`src/rtl/common_types_pkg.sv`:
```
// Shared types for the MEM/WB boundary.
// Entry fields are sized for the widest datapath in use.
package common_types_pkg;

  localparam int XLEN_MAX = 64;
  localparam int REG_MAX  = 8;

  typedef enum logic [1:0] {
    WB_ALU = 2'd0,
    WB_MEM = 2'd1,
    WB_PC4 = 2'd2
  } wb_src_t;

  typedef enum logic [1:0] {
    SZ_BYTE = 2'd0,
    SZ_HALF = 2'd1,
    SZ_WORD = 2'd2
  } mem_size_t;

  typedef struct packed {
    logic [XLEN_MAX-1:0] pc;
    logic                halt;
    logic [REG_MAX-1:0]  rd;
    logic                wen;
    logic [XLEN_MAX-1:0] data;
    logic                misalign;
  } mem_wb_entry_t;

endpackage

```
`src/rtl/mem_wb_stage_if.sv`:
```
// MEM->WB handshake bundle plus writeback/forwarding outputs.
// slave is the stage side, master the MEM/WB environment.
interface mem_wb_stage_if #(
  parameter int XLEN     = 32,
  parameter int REG_BITS = 5
) ();

  logic                in_valid;
  logic                in_ready;
  logic [XLEN-1:0]     in_pc;
  logic                in_halt;
  logic [REG_BITS-1:0] in_rd;
  logic                in_reg_wen;
  logic [1:0]          in_wr_src;
  logic [1:0]          in_mem_size;
  logic                in_mem_signed;
  logic [XLEN-1:0]     in_alu_out;
  logic [XLEN-1:0]     in_dload;
  logic                out_valid;
  logic                out_ready;
  logic [XLEN-1:0]     wb_pc;
  logic [REG_BITS-1:0] wb_rd;
  logic                wb_wen;
  logic [XLEN-1:0]     wb_data;
  logic                wb_misalign;
  logic                fwd_valid;
  logic [REG_BITS-1:0] fwd_rd;
  logic [XLEN-1:0]     fwd_data;
  logic                halted;

  modport slave (
    input  in_valid, in_pc, in_halt, in_rd,
    input  in_reg_wen, in_wr_src, in_mem_size,
    input  in_mem_signed, in_alu_out, in_dload,
    input  out_ready,
    output in_ready, out_valid, wb_pc, wb_rd,
    output wb_wen, wb_data, wb_misalign,
    output fwd_valid, fwd_rd, fwd_data, halted
  );

  modport master (
    output in_valid, in_pc, in_halt, in_rd,
    output in_reg_wen, in_wr_src, in_mem_size,
    output in_mem_signed, in_alu_out, in_dload,
    output out_ready,
    input  in_ready, out_valid, wb_pc, wb_rd,
    input  wb_wen, wb_data, wb_misalign,
    input  fwd_valid, fwd_rd, fwd_data, halted
  );

endinterface

```
`src/rtl/load_formatter.sv`:
```
// Load data extraction and extension by size/offset.
// Word loads always take the low 32 bits of the raw word.
module load_formatter
  import common_types_pkg::*;
#(
  parameter int XLEN = 32
) (
  input  logic [XLEN-1:0] i_dload,
  input  logic [1:0]      i_off,
  input  logic [1:0]      i_size,
  input  logic            i_signed,
  output logic [XLEN-1:0] o_data,
  output logic            o_misalign
);

  logic [7:0]  w_byte;
  logic [15:0] w_half;
  logic [31:0] w_raw;

  always_comb begin
    w_byte     = i_dload[{i_off, 3'b000} +: 8];
    w_half     = i_off[1] ? i_dload[31:16]
                          : i_dload[15:0];
    w_raw      = i_dload[31:0];
    o_misalign = 1'b0;
    unique case (1'b1)
      (i_size == SZ_BYTE):
        w_raw = {{24{i_signed & w_byte[7]}}, w_byte};
      (i_size == SZ_HALF): begin
        w_raw = {{16{i_signed & w_half[15]}}, w_half};
        o_misalign = i_off[0];
      end
      default:
        o_misalign = |i_off;
    endcase
    o_data = i_signed ? XLEN'($signed(w_raw))
                      : XLEN'(w_raw);
  end

endmodule

```
`src/rtl/mem_wb_stage.sv`:
```
// MEM/WB stage: formats on capture, holds a head entry
// and an optional skid entry, tracks halt retirement.
module mem_wb_stage
  import common_types_pkg::*;
#(
  parameter int XLEN     = 32,
  parameter int REG_BITS = 5,
  parameter int SKID_EN  = 1
) (
  input logic           CLK,
  input logic           nRST,
  input logic           flush,
  mem_wb_stage_if.slave bus
);

  logic [XLEN-1:0] w_fmt_data;
  logic            w_fmt_mis;
  logic [XLEN-1:0] w_data;
  mem_wb_entry_t   w_new, w_head_nx, w_skid_nx;
  mem_wb_entry_t   r_head, r_skid;
  logic            r_hv, r_sv, r_halted;
  logic            w_hv_nx, w_sv_nx, w_halted_nx;
  logic            w_in_ready, w_cap, w_ret;

  load_formatter #(.XLEN(XLEN)) u_fmt (
    .i_dload   (bus.in_dload),
    .i_off     (bus.in_alu_out[1:0]),
    .i_size    (bus.in_mem_size),
    .i_signed  (bus.in_mem_signed),
    .o_data    (w_fmt_data),
    .o_misalign(w_fmt_mis)
  );

  always_comb begin
    w_data = '0;
    unique case (1'b1)
      (bus.in_wr_src == WB_ALU): w_data = bus.in_alu_out;
      (bus.in_wr_src == WB_MEM): w_data = w_fmt_data;
      (bus.in_wr_src == WB_PC4): w_data = bus.in_pc + XLEN'(4);
      default:                   w_data = '0;
    endcase
    w_new                  = '0;
    w_new.pc[XLEN-1:0]     = bus.in_pc;
    w_new.halt             = bus.in_halt;
    w_new.rd[REG_BITS-1:0] = bus.in_rd;
    w_new.wen              = bus.in_reg_wen & (|bus.in_rd);
    w_new.data[XLEN-1:0]   = w_data;
    w_new.misalign         = (bus.in_wr_src == WB_MEM)
                           & w_fmt_mis;
  end

  // Skid mode: ready depends only on flops, so it never
  // combinationally follows out_ready.
  if (SKID_EN != 0) begin : g_skid
    assign w_in_ready = ~r_sv & ~r_halted;
  end else begin : g_single
    assign w_in_ready = (bus.out_ready | ~r_hv) & ~r_halted;
  end

  assign w_cap = bus.in_valid & w_in_ready;
  assign w_ret = r_hv & bus.out_ready;
  assign w_halted_nx = r_halted | (w_ret & r_head.halt);

  always_comb begin
    w_head_nx = r_head;
    w_skid_nx = r_skid;
    w_hv_nx   = r_hv;
    w_sv_nx   = r_sv;
    if (flush) begin
      w_hv_nx = 1'b0;
      w_sv_nx = 1'b0;
    end else if (!r_hv || w_ret) begin
      if (r_sv) begin
        w_head_nx = r_skid;
        w_sv_nx   = 1'b0;
      end else if (w_cap) begin
        w_head_nx = w_new;
        w_hv_nx   = 1'b1;
      end else begin
        w_hv_nx = 1'b0;
      end
    end else if (w_cap) begin
      w_skid_nx = w_new;
      w_sv_nx   = 1'b1;
    end
  end

  always_ff @(posedge CLK or negedge nRST) begin
    if (!nRST) begin
      r_head   <= '0;
      r_skid   <= '0;
      r_hv     <= 1'b0;
      r_sv     <= 1'b0;
      r_halted <= 1'b0;
    end else begin
      r_head   <= w_head_nx;
      r_skid   <= w_skid_nx;
      r_hv     <= w_hv_nx;
      r_sv     <= w_sv_nx;
      r_halted <= w_halted_nx;
    end
  end

  assign bus.in_ready    = w_in_ready;
  assign bus.out_valid   = r_hv;
  assign bus.wb_pc       = r_head.pc[XLEN-1:0];
  assign bus.wb_rd       = r_head.rd[REG_BITS-1:0];
  assign bus.wb_wen      = r_hv & r_head.wen;
  assign bus.wb_data     = r_head.data[XLEN-1:0];
  assign bus.wb_misalign = r_head.misalign;
  assign bus.fwd_valid   = r_hv & r_head.wen;
  assign bus.fwd_rd      = r_head.rd[REG_BITS-1:0];
  assign bus.fwd_data    = r_head.data[XLEN-1:0];
  assign bus.halted      = r_halted;

  if (XLEN < XLEN_MAX) begin : g_xpad
    logic w_unused_x;
    assign w_unused_x = ^{r_head.pc[XLEN_MAX-1:XLEN],
                          r_head.data[XLEN_MAX-1:XLEN]};
  end
  if (REG_BITS < REG_MAX) begin : g_rpad
    logic w_unused_r;
    assign w_unused_r = ^r_head.rd[REG_MAX-1:REG_BITS];
  end

endmodule

```
`src/flat_wrapper.sv`:
```
// flat-port wrapper written by rule: the top's interface ports become plain ports
module mem_wb_stage_flat import common_types_pkg::*;
#(
  parameter int XLEN     = 32,
  parameter int REG_BITS = 5,
  parameter int SKID_EN  = 1
)
  (CLK, nRST, flush, bus_in_valid, bus_in_pc, bus_in_halt, bus_in_rd, bus_in_reg_wen, bus_in_wr_src, bus_in_mem_size, bus_in_mem_signed, bus_in_alu_out, bus_in_dload, bus_out_ready, bus_in_ready, bus_out_valid, bus_wb_pc, bus_wb_rd, bus_wb_wen, bus_wb_data, bus_wb_misalign, bus_fwd_valid, bus_fwd_rd, bus_fwd_data, bus_halted);
  mem_wb_stage_if #(.XLEN(XLEN), .REG_BITS(REG_BITS)) bus_i ();
  input logic CLK;
  input logic nRST;
  input logic flush;
  input wire logic [$bits(bus_i.in_valid)-1:0] bus_in_valid;
  input wire logic [$bits(bus_i.in_pc)-1:0] bus_in_pc;
  input wire logic [$bits(bus_i.in_halt)-1:0] bus_in_halt;
  input wire logic [$bits(bus_i.in_rd)-1:0] bus_in_rd;
  input wire logic [$bits(bus_i.in_reg_wen)-1:0] bus_in_reg_wen;
  input wire logic [$bits(bus_i.in_wr_src)-1:0] bus_in_wr_src;
  input wire logic [$bits(bus_i.in_mem_size)-1:0] bus_in_mem_size;
  input wire logic [$bits(bus_i.in_mem_signed)-1:0] bus_in_mem_signed;
  input wire logic [$bits(bus_i.in_alu_out)-1:0] bus_in_alu_out;
  input wire logic [$bits(bus_i.in_dload)-1:0] bus_in_dload;
  input wire logic [$bits(bus_i.out_ready)-1:0] bus_out_ready;
  output wire logic [$bits(bus_i.in_ready)-1:0] bus_in_ready;
  output wire logic [$bits(bus_i.out_valid)-1:0] bus_out_valid;
  output wire logic [$bits(bus_i.wb_pc)-1:0] bus_wb_pc;
  output wire logic [$bits(bus_i.wb_rd)-1:0] bus_wb_rd;
  output wire logic [$bits(bus_i.wb_wen)-1:0] bus_wb_wen;
  output wire logic [$bits(bus_i.wb_data)-1:0] bus_wb_data;
  output wire logic [$bits(bus_i.wb_misalign)-1:0] bus_wb_misalign;
  output wire logic [$bits(bus_i.fwd_valid)-1:0] bus_fwd_valid;
  output wire logic [$bits(bus_i.fwd_rd)-1:0] bus_fwd_rd;
  output wire logic [$bits(bus_i.fwd_data)-1:0] bus_fwd_data;
  output wire logic [$bits(bus_i.halted)-1:0] bus_halted;
  assign bus_i.in_valid = bus_in_valid;
  assign bus_i.in_pc = bus_in_pc;
  assign bus_i.in_halt = bus_in_halt;
  assign bus_i.in_rd = bus_in_rd;
  assign bus_i.in_reg_wen = bus_in_reg_wen;
  assign bus_i.in_wr_src = bus_in_wr_src;
  assign bus_i.in_mem_size = bus_in_mem_size;
  assign bus_i.in_mem_signed = bus_in_mem_signed;
  assign bus_i.in_alu_out = bus_in_alu_out;
  assign bus_i.in_dload = bus_in_dload;
  assign bus_i.out_ready = bus_out_ready;
  assign bus_in_ready = bus_i.in_ready;
  assign bus_out_valid = bus_i.out_valid;
  assign bus_wb_pc = bus_i.wb_pc;
  assign bus_wb_rd = bus_i.wb_rd;
  assign bus_wb_wen = bus_i.wb_wen;
  assign bus_wb_data = bus_i.wb_data;
  assign bus_wb_misalign = bus_i.wb_misalign;
  assign bus_fwd_valid = bus_i.fwd_valid;
  assign bus_fwd_rd = bus_i.fwd_rd;
  assign bus_fwd_data = bus_i.fwd_data;
  assign bus_halted = bus_i.halted;
  mem_wb_stage #(.XLEN(XLEN), .REG_BITS(REG_BITS), .SKID_EN(SKID_EN)) u_core (.CLK(CLK), .nRST(nRST), .flush(flush), .bus(bus_i));
endmodule
```
`config.mk`:
```
export PLATFORM = ihp-sg13g2
export DESIGN_NAME = mem_wb_stage_flat
export DESIGN_NICKNAME = d
export VERILOG_FILES = /design/src/rtl/common_types_pkg.sv /design/src/rtl/mem_wb_stage_if.sv /design/src/rtl/load_formatter.sv /design/src/rtl/mem_wb_stage.sv /design/src/flat_wrapper.sv
export SDC_FILE = /design/constraint.sdc
export NUM_CORES = 1
export LEC_CHECK = 0
export ABC_AREA = 1
export BUFFER_PORTS_ARGS = -buffer_cell sg13g2_buf_4
export CORE_MARGIN = 25
export CORE_UTILIZATION = 59
export DETAILED_ROUTE_END_ITERATION = 6
export GPL_TIMING_DRIVEN = 0
export PLACE_DENSITY_LB_ADDON = 0.2
export SLEW_MARGIN = 10
export SYNTH_ARGS = -nofsm -noshare
export SYNTH_HDL_FRONTEND = slang
export SYNTH_SLANG_ARGS = --single-unit
```
`constraint.sdc`:
```
create_clock -name CLK -period 3.53 [get_ports CLK]
set_input_delay 0.706 -clock CLK [delete_from_list [all_inputs] [get_ports CLK]]
set_output_delay 0.706 -clock CLK [all_outputs]
set_load 0.01 [all_outputs]
```
# Word-level counts from Yosys, hierarchy flattened
# Cells that the tools add are included.
[word_totals]
register_bits = 147
inputBits = 113
output_inout_bits = 112
elab_cells = 60
[op_classes]
n_addsub = 1
eq_ne = 4
n_shift = 1
mux = 13
bitwise_logic = 14
reduce_logical = 12
[ops]
columns = ["operator", "n"]
rows = [
  ["$mux W107", 2],
  ["$pmux W32 S3", 1],
  ["$pmux W32 S2", 1],
  ["$add A32 B3 Y32 const B", 1],
  ["$shiftx A32 B6 Y8", 1],
  ["$mux W16", 1],
  ["$and A1 B1 Y1", 9],
  ["$mux W1", 7],
  ["$reduce_and A3 Y1", 2],
  ["$reduce_or A5 Y1", 1],
  ["$eq A2 B1 Y1 const B", 2],
  ["$logic_not A2 Y1", 2],
  ["$not A1 Y1", 4],
  ["$reduce_bool A2 Y1", 2],
  ["$reduce_bool A3 Y1", 1],
  ["$eq A2 B2 Y1 const B", 1],
  ["$ne A2 B2 Y1 const B", 1],
  ["$pmux W1 S2", 1],
  ["$reduce_and A2 Y1", 1],
  ["$reduce_or A2 Y1", 1],
  ["$logic_not A1 Y1", 1],
  ["$logic_or A1 B1 Y1", 1],
  ["$or A1 B1 Y1", 1],
]

# Depth between registers and ports, before layout
# Gate-level depths: netlist (run 1).
[depth]
depth_word = 7
mapped_depth = 15
ltp_nobuf = 15

# By module
# A second synthesis (run 1) with hierarchy kept.
[unflattened]
hier_cells = 1062
hier_area_um2 = 15201.4
[modules_own_cells]
columns = ["mod", "instances", "cells_per_inst", "area_each_um2", "seq_area_each_um2"]
rows = [
  ["mem_wb_stage", 1, 930, 14063.8, 7201.4],
  ["load_formatter", 1, 132, 1137.6, 0.0],
]

# Worst setup path after synthesis (run 1)
# Ideal clock, no wire load.
[synth_path]
path_type = "input-to-reg"
startpoint = "input bus_in_pc[2]"
endpoint = "register u_core.r_skid[31] (netlist bit)"
setup_ns = 0.126
arrival_ns = 2.379
required_time_ns = 3.404
path_slack_ns = 1.025
stages = 14
n_path_buf = 0
path_cell_list = "nand3_1 > nor3_2 > nand4_1 > nor3_2 > nand4_1 > nor3_2 > nand4_1 > nor3_2 > nand3_1 > nand2_1 > nand3_1 > nand2_1 > nand2_1 > o21ai_1"
[synth_between]
elab_chain_len = 2
[synth_rtl]
columns = ["element", "line", "source"]
rows = [
  ["start: declaration", "flat_wrapper.sv:14", "input wire logic [$bits(bus_i.in_pc)-1:0] bus_in_pc;"],
  ["$add A32 B3 Y32", "mem_wb_stage.sv:39", "(bus.in_wr_src == WB_PC4): w_data = bus.in_pc + XLEN'(4);"],
  ["$pmux W32 S3", "mem_wb_stage.sv:36", "unique case (1'b1)"],
  ["end signal: assignment", "mem_wb_stage.sv:97", "r_skid <= w_skid_nx;"],
  ["end: declaration", "mem_wb_stage.sv:20", "mem_wb_entry_t r_head, r_skid;"],
]
# Every way passes these cells.
# A chain may end at the register's enable or synchronous reset.

# Worst setup path in the final report (run 1)
[layout_path]
startpoint = "input bus_in_pc[3]"
endpoint = "register u_core.r_head (netlist bit u_core.bus.fwd_data[29])"
[layout_between]
elab_chain_len = 4
[layout_rtl]
columns = ["element", "line", "source"]
rows = [
  ["$add A32 B3 Y32", "mem_wb_stage.sv:39", ""],
  ["$pmux W32 S3", "mem_wb_stage.sv:36", ""],
  ["$mux W107", "mem_wb_stage.sv:76", "end else if (w_cap) begin"],
  ["$mux W107", "mem_wb_stage.sv:73", "if (r_sv) begin"],
  ["end signal: assignment", "mem_wb_stage.sv:96", "r_head <= w_head_nx;"],
  ["end: declaration", "mem_wb_stage.sv:20", ""],
]
# Every way passes these cells. The select of a mux whose other input is x is not followed.

==> results of run 1 <==
[where the power goes]
part | internal, uW | total, uW | switching [uW]
clock | 1350 | 1950 | 599
sequential | 3280 | 3540 | 262
combinational | 1120 | 1950 | 828
[cell type report]
cell class,count,area share
clock inverter,13,0.00346
clock buffer,49,0.0735
inverter,102,0.0276
sequential,147,0.352
multi-input combinational,622,0.292
timing repair buffer,304,0.186
buffer,164,0.0657
[worst paths after layout]
path / slack [ps] / from / to
min: 300 / u_core.r_skid[28] / u_core.r_skid[28]
max reg2reg: 1420 / u_core.r_sv / u_core.bus.fwd_data[9]
max in group asynchronous: 1950 / nRST / u_core.bus.wb_pc[1]
max: 740 / bus_in_pc[3] / u_core.bus.fwd_data[29]
min in group asynchronous: 890 / nRST / u_core.r_skid[83]
min reg2reg: 300 / u_core.r_skid[28] / u_core.r_skid[28]
[stage by stage]
stage / setup slack (ps) / std cells / cell area [um^2]
2_1_floorplan: 1030 / 1035 / 15100
3_5_place_dp: 471 / 1339 / 18900
3_3_place_gp: 560 / 1257 / 18300
5_1_grt: 552 / 1401 / 20500
4_1_cts: 845 / 1401 / 20500
6_report: 742 / 1401 / 20500
[per-layer routing]
metal,up-vias,share of wire,track usage
Metal1,4184,-,-
Metal5,-,0.0021,0
Metal2,4069,0.51,0.335
Metal4,6,0.078,0.00802
Metal3,486,0.41,0.192
[cell usage after synthesis]
library cell / n
nand2_1: 163
buf_1: 155
dfrbpq_1: 147
o21ai_1: 98
inv_1: 97
a21oi_1: 95
nor2_1: 64
mux2_1: 58
nand3_1: 48
a22oi_1: 36
nand2b_1: 12
a221oi_1: 9
nor2b_1: 8
buf_8: 7
and3_1: 6
nand4_1: 6
inv_2: 5
a21o_1: 4
nand3b_1: 4
nor3_2: 4
and2_1: 3
nor3_1: 2
buf_16: 1
buf_2: 1
nand2_2: 1
xnor2_1: 1
[state kept, by name, summed over array words and instances (netlist names)]
signal and cells:
u_core.bus.fwd_rd 5, u_core.r_sv 1, u_core.bus.wb_pc 32, u_core.bus.halted 1
u_core.bus.fwd_data 32, u_core.r_skid 72, u_core.bus.out_valid 1, u_core.bus.wb_misalign 1
u_core.r_head 2
[cell families after synthesis]
| family | synth area share |
|---|---|
| multiplexers | 0.0698 |
| flip-flops | 0.478 |
| AND/OR/NAND/NOR | 0.171 |
| XOR/XNOR | 0.000963 |
| buffers and inverters | 0.127 |
| AO/OA/AOI/OAI | 0.154 |
[cells in the final DEF (no fill, tap or decap), types with 8 or more instances in the layout]
master    Yosys  layout
a21oi_1      95      95
a221oi_1      9       9
a22oi_1      36      36
buf_1       155     237
buf_16        1      17
buf_4         0     222
buf_8         7      40
dfrbpq_1    147     147
inv_1        97     110
mux2_1       58      58
nand2_1     163     163
nand2b_1     12      12
nand3_1      48      48
nor2_1       64      64
nor2b_1       8       8
o21ai_1      98      98
[worst min-delay path, stage by stage (launching register included)]
cell      delay, ps
dfrbpq_1        170
inv_1            40
a21oi_1          50
==> impl_metrics.env, run 1 <==
export IMPL_status="finished, violations left"
export IMPL_violations="fanout limit"
export IMPL_core_area_um2=24700
export IMPL_ys_types=26
export IMPL_slowest_stage="nand4_1"
export IMPL_overflow=0
export IMPL_synthCells=1035
export IMPL_wl_metal4_um=3440
export IMPL_startpoint_type="primary input"
export IMPL_ff_latch_area_um2=7200
export IMPL_crit_top_cell="nor3_2"
export IMPL_cts_setup_buffers=0
export IMPL_via_per_inst=6.24
export IMPL_worst_ep_arrival_time_ps=3030
export IMPL_numClockSinks=147
export IMPL_setup_viol=0
export IMPL_rr_worst_depth=13
export IMPL_min_delay_path_depth=2
export IMPL_vias=8745
export IMPL_holdWs_ps=297
export IMPL_antenna_found_initial=0
export IMPL_post_route_min_period_ps=2790
export IMPL_antenna_cells=0
export IMPL_critPathMaxStageDelay_ps=270
export IMPL_grt_pass1_vias=8460
export IMPL_max_freq_mhz=359
export IMPL_wl_metal2_um=22400
export IMPL_drcViolationCount=0
export IMPL_yosys_area_top_type="dfrbpq_1"
export IMPL_grt_usage=0.130
export IMPL_ys_ff_latch=147
export IMPL_grt_max_degree=17
export IMPL_cts_max_level=5
export IMPL_dp_final_hpwl_um=35000
export IMPL_crit_path_end_kind="flop"
export IMPL_drt_iter0_drc=668
export IMPL_clkTransAtPathRegs_ps=30
export IMPL_slew_headroom=0.841
export IMPL_dieArea_um2=44000
export IMPL_syn_num_nets=1148
export IMPL_avgSynthCellArea_um2=14.6
export IMPL_grt_pass1_wl_um=64900
export IMPL_routedWlPerCell_um=31.4
export IMPL_io_buffer_count=222
export IMPL_tns_ps=0
export IMPL_finClkSkew_ps=4.65
export IMPL_path_class="in2reg"
export IMPL_peakVddDrop_v=0.0287
export IMPL_cts_tree="done"
export IMPL_tightest_slew_ps=399
export IMPL_drv_slew=0
export IMPL_drv_fanout=1
export IMPL_rsz0062_at_grt="false"
export IMPL_fillers=921
export IMPL_hold_violations=0
export IMPL_worstPathCellList="buf_4 > nand3_1 > nor3_2 > nand4_1 > nor3_2 > nand4_1 > nor3_2 > nand4_1 > nor3_2 > nand3_1 > nand3_1 > nand2_2 > o21ai_1 > nand2_1"
export IMPL_final_layout_size_suffix_gt1_frac=0.207
export IMPL_holdBufCountCts=0
export IMPL_critical_path_depth=14
export IMPL_area_growth_pct=35.8
export IMPL_yosysTopAreaCellShare=0.478
export IMPL_cts_buffers=49
export IMPL_wirelength_um=43900
export IMPL_postLayoutCoreUtil=0.829
export IMPL_timing_max_cap_violations=0
export IMPL_rows=41
export IMPL_first_pass_iters=5
export IMPL_num_io_pins=225
export IMPL_clk_path_buf_depth=3
export IMPL_place_congestion=0.582
export IMPL_initial_core_util=0.611
export IMPL_nets=1503
export IMPL_clock_latency_ps=370
export IMPL_syn_cell_area_um2=15100
export IMPL_multi_input_area_um2=5970
export IMPL_cp_required_ps=3770
export IMPL_ys_seq_area_frac=0.478
export IMPL_taps=0
export IMPL_crit_fanout=7
export IMPL_wl_metal3_um=18000
export IMPL_worst_path_buf_inv=1
export IMPL_synth_area_leaders="dfrbpq_1 48%, nand2_1 7.8%, buf_1 7.5%"
export IMPL_die_w_um=210
export IMPL_power_density_nw_per_um2=363
export IMPL_fp_dieH_um=210
export IMPL_ctsResizeCount=0
export IMPL_critical_path_top_delay_family="simple AND/OR/NAND/NOR gates"
export IMPL_period_share=0.790
export IMPL_antenna_left=0
export IMPL_total_power_uw=7440
export IMPL_leakage_uw=0.457
export IMPL_clock_tree_root_cell="buf_8"
export IMPL_synth_warnings=1
export IMPL_hold_class="reg2reg"
Power figures use the tool's default switching activity.
==> run 2, diff against run 1 <==
CORE_UTILIZATION = 55   (was 59)
clock period = 2.7 ns   (was 3.53 ns; I/O delays follow)
==> impl_metrics.env, run 2 (synthesized netlist as in run 1, its figures left out) <==
export IMPL_status="finished, violations left"
export IMPL_violations="fanout limit"
export IMPL_num_io_pins=225
export IMPL_design_area_um2=20500
export IMPL_place_ws_ps=-185
export IMPL_layout_commonest_cell="buf_1"
export IMPL_startpoint_type="primary input"
export IMPL_rr_worst_depth=13
export IMPL_grt_pass1_vias=8512
export IMPL_max_freq_mhz=396
export IMPL_clock_latency_ps=370
export IMPL_clk_path_buf_depth=3
export IMPL_overflow=0
export IMPL_final_layout_size_suffix_gt1_frac=0.208
export IMPL_rows=43
export IMPL_hold_class="reg2reg"
export IMPL_crit_top_cell="nor3_2"
export IMPL_finClkSkew_ps=3.86
export IMPL_slew_headroom=0.851
export IMPL_leakage_uw=0.572
export IMPL_final_cell_mix="237 x buf_1, 222 x buf_4, 163 x nand2_1"
export IMPL_timing_max_cap_violations=0
export IMPL_fin_ws_ps=173
export IMPL_dieArea_um2=46500
export IMPL_placed_area_um2=18900
export IMPL_largest_reg_flops=72
export IMPL_critPathLaunch="bus_in_pc[2]"
export IMPL_regToRegEndpoint="u_core.bus.fwd_data[5]"
export IMPL_critical_path_top_delay_family="simple AND/OR/NAND/NOR gates"
export IMPL_clock_tree_root_cell="buf_8"
export IMPL_multi_input_area_um2=5970
export IMPL_fin_cells=1403
export IMPL_cts_buffers=49
export IMPL_rsz0062_at_grt="false"
export IMPL_drcViolationCount=0
export IMPL_peakVddDrop_v=0.00992
export IMPL_period_share=0.936
export IMPL_critical_path_depth=16
export IMPL_via_per_inst=6.06
export IMPL_drv_fanout=1
export IMPL_power_density_nw_per_um2=473
export IMPL_area_growth_pct=35.9
export IMPL_antenna_found_initial=0
export IMPL_drt_iter0_drc=582
export IMPL_crit_path_end_kind="flop"
export IMPL_worst_ep_arrival_time_ps=2770
export IMPL_antenna_left=0
export IMPL_clkTransAtPathRegs_ps=30
export IMPL_ff_latch_area_um2=7200
export IMPL_taps=0
export IMPL_initial_core_util=0.562
export IMPL_wirelength_um=42500
export IMPL_place_congestion=0.595
export IMPL_cts_setup_buffers=0
export IMPL_numClockSinks=147
export IMPL_ctsResizeCount=0
export IMPL_routedWlPerCell_um=30.3
export IMPL_cts_max_level=5
export IMPL_io_buffer_count=222
export IMPL_antenna_cells=0
export IMPL_setup_viol=0
export IMPL_core_area_um2=26800
export IMPL_dp_final_hpwl_um=34400
export IMPL_max_flop_register="u_core.r_skid"
export IMPL_hold_violations=0
export IMPL_drv_slew=0
export IMPL_dp_cells=1336
export IMPL_worst_path_buf_inv=3
export IMPL_holdBufCountCts=0
export IMPL_first_pass_iters=5
export IMPL_tightest_slew_ps=374
export IMPL_grt_usage=0.122
export IMPL_cp_required_ps=2950
export IMPL_critPathMaxStageDelay_ps=260
export IMPL_r2r_start="u_core.r_sv"
export IMPL_rrSetupSlack_ps=690
export IMPL_cts_tree="done"
export IMPL_slowest_stage="nand4_1"
export IMPL_worstPathCellList="buf_4 > nand3_1 > nor3_2 > nand4_1 > nor3_2 > nand4_1 > buf_2 > nor3_2 > nand4_1 > buf_2 > nor3_2 > nand3_1 > nand3_1 > nand2_2 > o21ai_1 > nand2_1"
export IMPL_fillers=1178
export IMPL_die_w_um=216
export IMPL_nets=1505
export IMPL_endpoint="u_core.bus.fwd_data[29]"
export IMPL_grt_pass1_wl_um=62000
export IMPL_vias=8501
export IMPL_fp_dieH_um=216
export IMPL_post_route_min_period_ps=2530
export IMPL_path_class="in2reg"
export IMPL_grt_max_degree=17
export IMPL_crit_fanout=7
run 2: cell count changes in the layout (fill, tap and decap cells not counted), sizes merged:
cell  before  now
buf      517  519
run 2: final cells by class:
cell class,instances,share of cell area
clock inverter,13,0.00345
sequential,147,0.351
clock buffer,49,0.0734
inverter,102,0.0275
multi-input combinational,622,0.291
buffer,164,0.0656
timing repair buffer,306,0.187
run 2: metal layers:
layer   routed length (um)  up-vias  global-route usage
Metal5                   1        -                   0
Metal4                2640        2             0.00655
Metal3               18900      366               0.190
Metal2               21000     3936               0.303
Metal1                   -     4197                   -
run 2: worst min-delay path: stages (launching register included):
cell and delay, ps:
dfrbpq_1 170, inv_1 40, a21oi_1 50
run 2: power breakdown:
group / switching (uW) / internal, uW
Combinational: 1050 / 1460
Clock: 791 / 1770
Sequential: 328 / 4290
run 2: metrics by stage:
step / hold WS (ps) / TNS, ps / util / power [uW]
floorplan: 269 / 0 / - / 5710
global placement: 278 / -1030 / 0.682 / 7040
detailed placement: 282 / -1880 / 0.703 / 7140
CTS: 290 / 0 / 0.762 / 9730
global route: 301 / 0 / 0.763 / 10100
finish: 289 / 0 / 0.763 / 9690
run 2: how the worst min path moves through the flow:
| stage | end | start | cells past startpoint |
|---|---|---|---|
| final | u_core.r_skid[28] | u_core.r_skid[28] | 2 |
| after global placement | u_core.r_skid[28] | u_core.r_skid[28] | 2 |
| after floorplan | u_core.r_skid[28] | u_core.r_skid[28] | 2 |
| after global routing | u_core.r_skid[28] | u_core.r_skid[28] | 2 |
| after CTS | u_core.r_skid[28] | u_core.r_skid[28] | 2 |
| after detailed placement | u_core.r_skid[28] | u_core.r_skid[28] | 2 |
==> run 3, diff against run 2 <==
==> constraint.sdc (replaced) <==
create_clock -name CLK -period 2.9 [get_ports CLK]
set_input_delay 0.58 -clock CLK [delete_from_list [all_inputs] [get_ports CLK]]
set_output_delay 0.58 -clock CLK [all_outputs]
set_load 0.05 [all_outputs]
==> impl_metrics.env, run 3 (synthesized netlist as in run 1, its figures left out) <==
export IMPL_drt_iter0_drc=606
export IMPL_clk_path_buf_depth=3
export IMPL_cp_required_ps=3150
export IMPL_antenna_found_initial=0
export IMPL_antenna_cells=0
export IMPL_wirelength_um=42500
export IMPL_crit_path_end_kind="flop"
export IMPL_post_route_min_period_ps=2580
export IMPL_fp_dieH_um=216
export IMPL_wl_metal4_um=2180
export IMPL_timing_max_cap_violations=0
export IMPL_grt_pass1_wl_um=62000
export IMPL_total_power_uw=10100
export IMPL_routedWlPerCell_um=30.4
export IMPL_fin_cells=1400
export IMPL_grt_pass1_vias=8512
export IMPL_hp_start="u_core.r_skid[28]"
export IMPL_io_buffer_count=222
export IMPL_wl_metal3_um=18900
export IMPL_clock_tree_root_cell="buf_8"
export IMPL_rsz0062_at_grt="false"
export IMPL_drv_slew=0
export IMPL_clkTransAtPathRegs_ps=30
export IMPL_largest_reg_flops=72
export IMPL_nets=1502
export IMPL_grt_max_degree=17
export IMPL_grt_usage=0.122
export IMPL_tightest_slew_ps=375
export IMPL_num_io_pins=225
export IMPL_startpoint_type="primary input"
export IMPL_hold_end="u_core.r_skid[28]"
export IMPL_violations="fanout limit"
export IMPL_crit_fanout=7
export IMPL_min_delay_path_depth=2
export IMPL_rows=43
export IMPL_layout_commonest_cell="buf_1"
export IMPL_drv_fanout=1
export IMPL_dieArea_um2=46500
export IMPL_leakage_uw=0.573
export IMPL_period_share=0.889
export IMPL_die_w_um=216
export IMPL_dp_cells=1336
export IMPL_first_pass_iters=5
export IMPL_hold_class="reg2reg"
export IMPL_path_class="in2reg"
export IMPL_final_cell_mix="235 x buf_1, 222 x buf_4, 163 x nand2_1"
export IMPL_cts_tree="done"
export IMPL_taps=0
export IMPL_core_area_um2=26800
export IMPL_area_growth_pct=35.7
export IMPL_cts_max_level=5
export IMPL_r2r_start="u_core.r_sv"
export IMPL_rrSetupSlack_ps=900
export IMPL_clock_latency_ps=370
export IMPL_hold_violations=0
export IMPL_via_per_inst=6.05
export IMPL_finClkSkew_ps=3.84
export IMPL_wl_metal2_um=21400
export IMPL_max_freq_mhz=388
export IMPL_ctsResizeCount=0
export IMPL_status="finished, violations left"
export IMPL_final_layout_size_suffix_gt1_frac=0.208
export IMPL_routed_top_layer="Metal5"
export IMPL_cts_buffers=49
export IMPL_numClockSinks=147
export IMPL_drcViolationCount=0
export IMPL_place_congestion=0.595
export IMPL_max_flop_register="u_core.r_skid"
export IMPL_holdBufCountCts=0
export IMPL_dp_final_hpwl_um=34400
export IMPL_antenna_left=0
export IMPL_initial_core_util=0.562
export IMPL_worst_ep_arrival_time_ps=2830
export IMPL_setup_viol=0
export IMPL_rr_worst_depth=13
export IMPL_slew_headroom=0.851
export IMPL_peakVddDrop_v=0.00999
export IMPL_power_density_nw_per_um2=494
export IMPL_overflow=0
export IMPL_vias=8466
export IMPL_regToRegEndpoint="u_core.bus.fwd_data[8]"
## run 3: cell types whose count changed in the layout (fill, tap and decap cells not counted), sizes merged
cell / delta
buf: -3
## run 3: worst max-delay path, stage by stage
cell,delay [ps]
buf_4,80
nand3_1,170
nor3_2,170
nand4_1,250
nor3_2,150
nand4_1,130
buf_2,120
nor3_2,130
nand4_1,250
nor3_2,230
nand3_1,150
nand3_1,100
nand2_2,70
o21ai_1,170
nand2_1,70
## run 3: layout make-up
| cell class | count | area (um^2) |
|---|---|---|
| flip-flops and latches | 147 | 7200 |
| inverters | 102 | 564 |
| repair buffers | 303 | 3810 |
| fillers | 1180 | 6370 |
| multi-input cells | 622 | 5970 |
| plain buffers | 164 | 1340 |
| clock buffers | 49 | 1500 |
| clock inverters | 13 | 70.8 |
## run 3: stage by stage
stage               setup slack [ps]  utilization  hold WS [ps]  setup TNS (ps)  instance area, um^2
finish                           323        0.763           290               0                20500
global route                     115        0.763           301               0                20500
CTS                              317        0.762           290               0                20500
detailed placement             -25.0        0.703           282           -50.5                18900
global placement                30.4        0.682           278               0                18300
floorplan                        521            -           269               0                15100
## run 3: how the worst max path moves through the flow
stage                              end  slack [ps]          from
5_1_grt        u_core.bus.fwd_data[29]         120  bus_in_pc[2]
3_5_place_dp   u_core.bus.fwd_data[29]         -30  bus_in_pc[2]
6_report       u_core.bus.fwd_data[29]         320  bus_in_pc[2]
3_3_place_gp   u_core.bus.fwd_data[29]          30  bus_in_pc[2]
2_1_floorplan        u_core.r_skid[31]         520  bus_in_pc[2]
4_1_cts        u_core.bus.fwd_data[29]         320  bus_in_pc[2]
## run 3: timing repair
action,in CTS,in global routing
endpoints found under the hold margin,0,0
setup endpoints to repair,0,1
setup buffers,0,2
## run 3: power breakdown
group          internal (uW)  switching (uW)
Sequential              3990             305
Clock                   1650             743
Combinational           1390            2030
## run 3: layer usage
metal | global-route usage | up-vias
Metal5 | 0 | -
Metal4 | 0.00655 | 4
Metal3 | 0.190 | 307
Metal2 | 0.303 | 3968
Metal1 | - | 4187
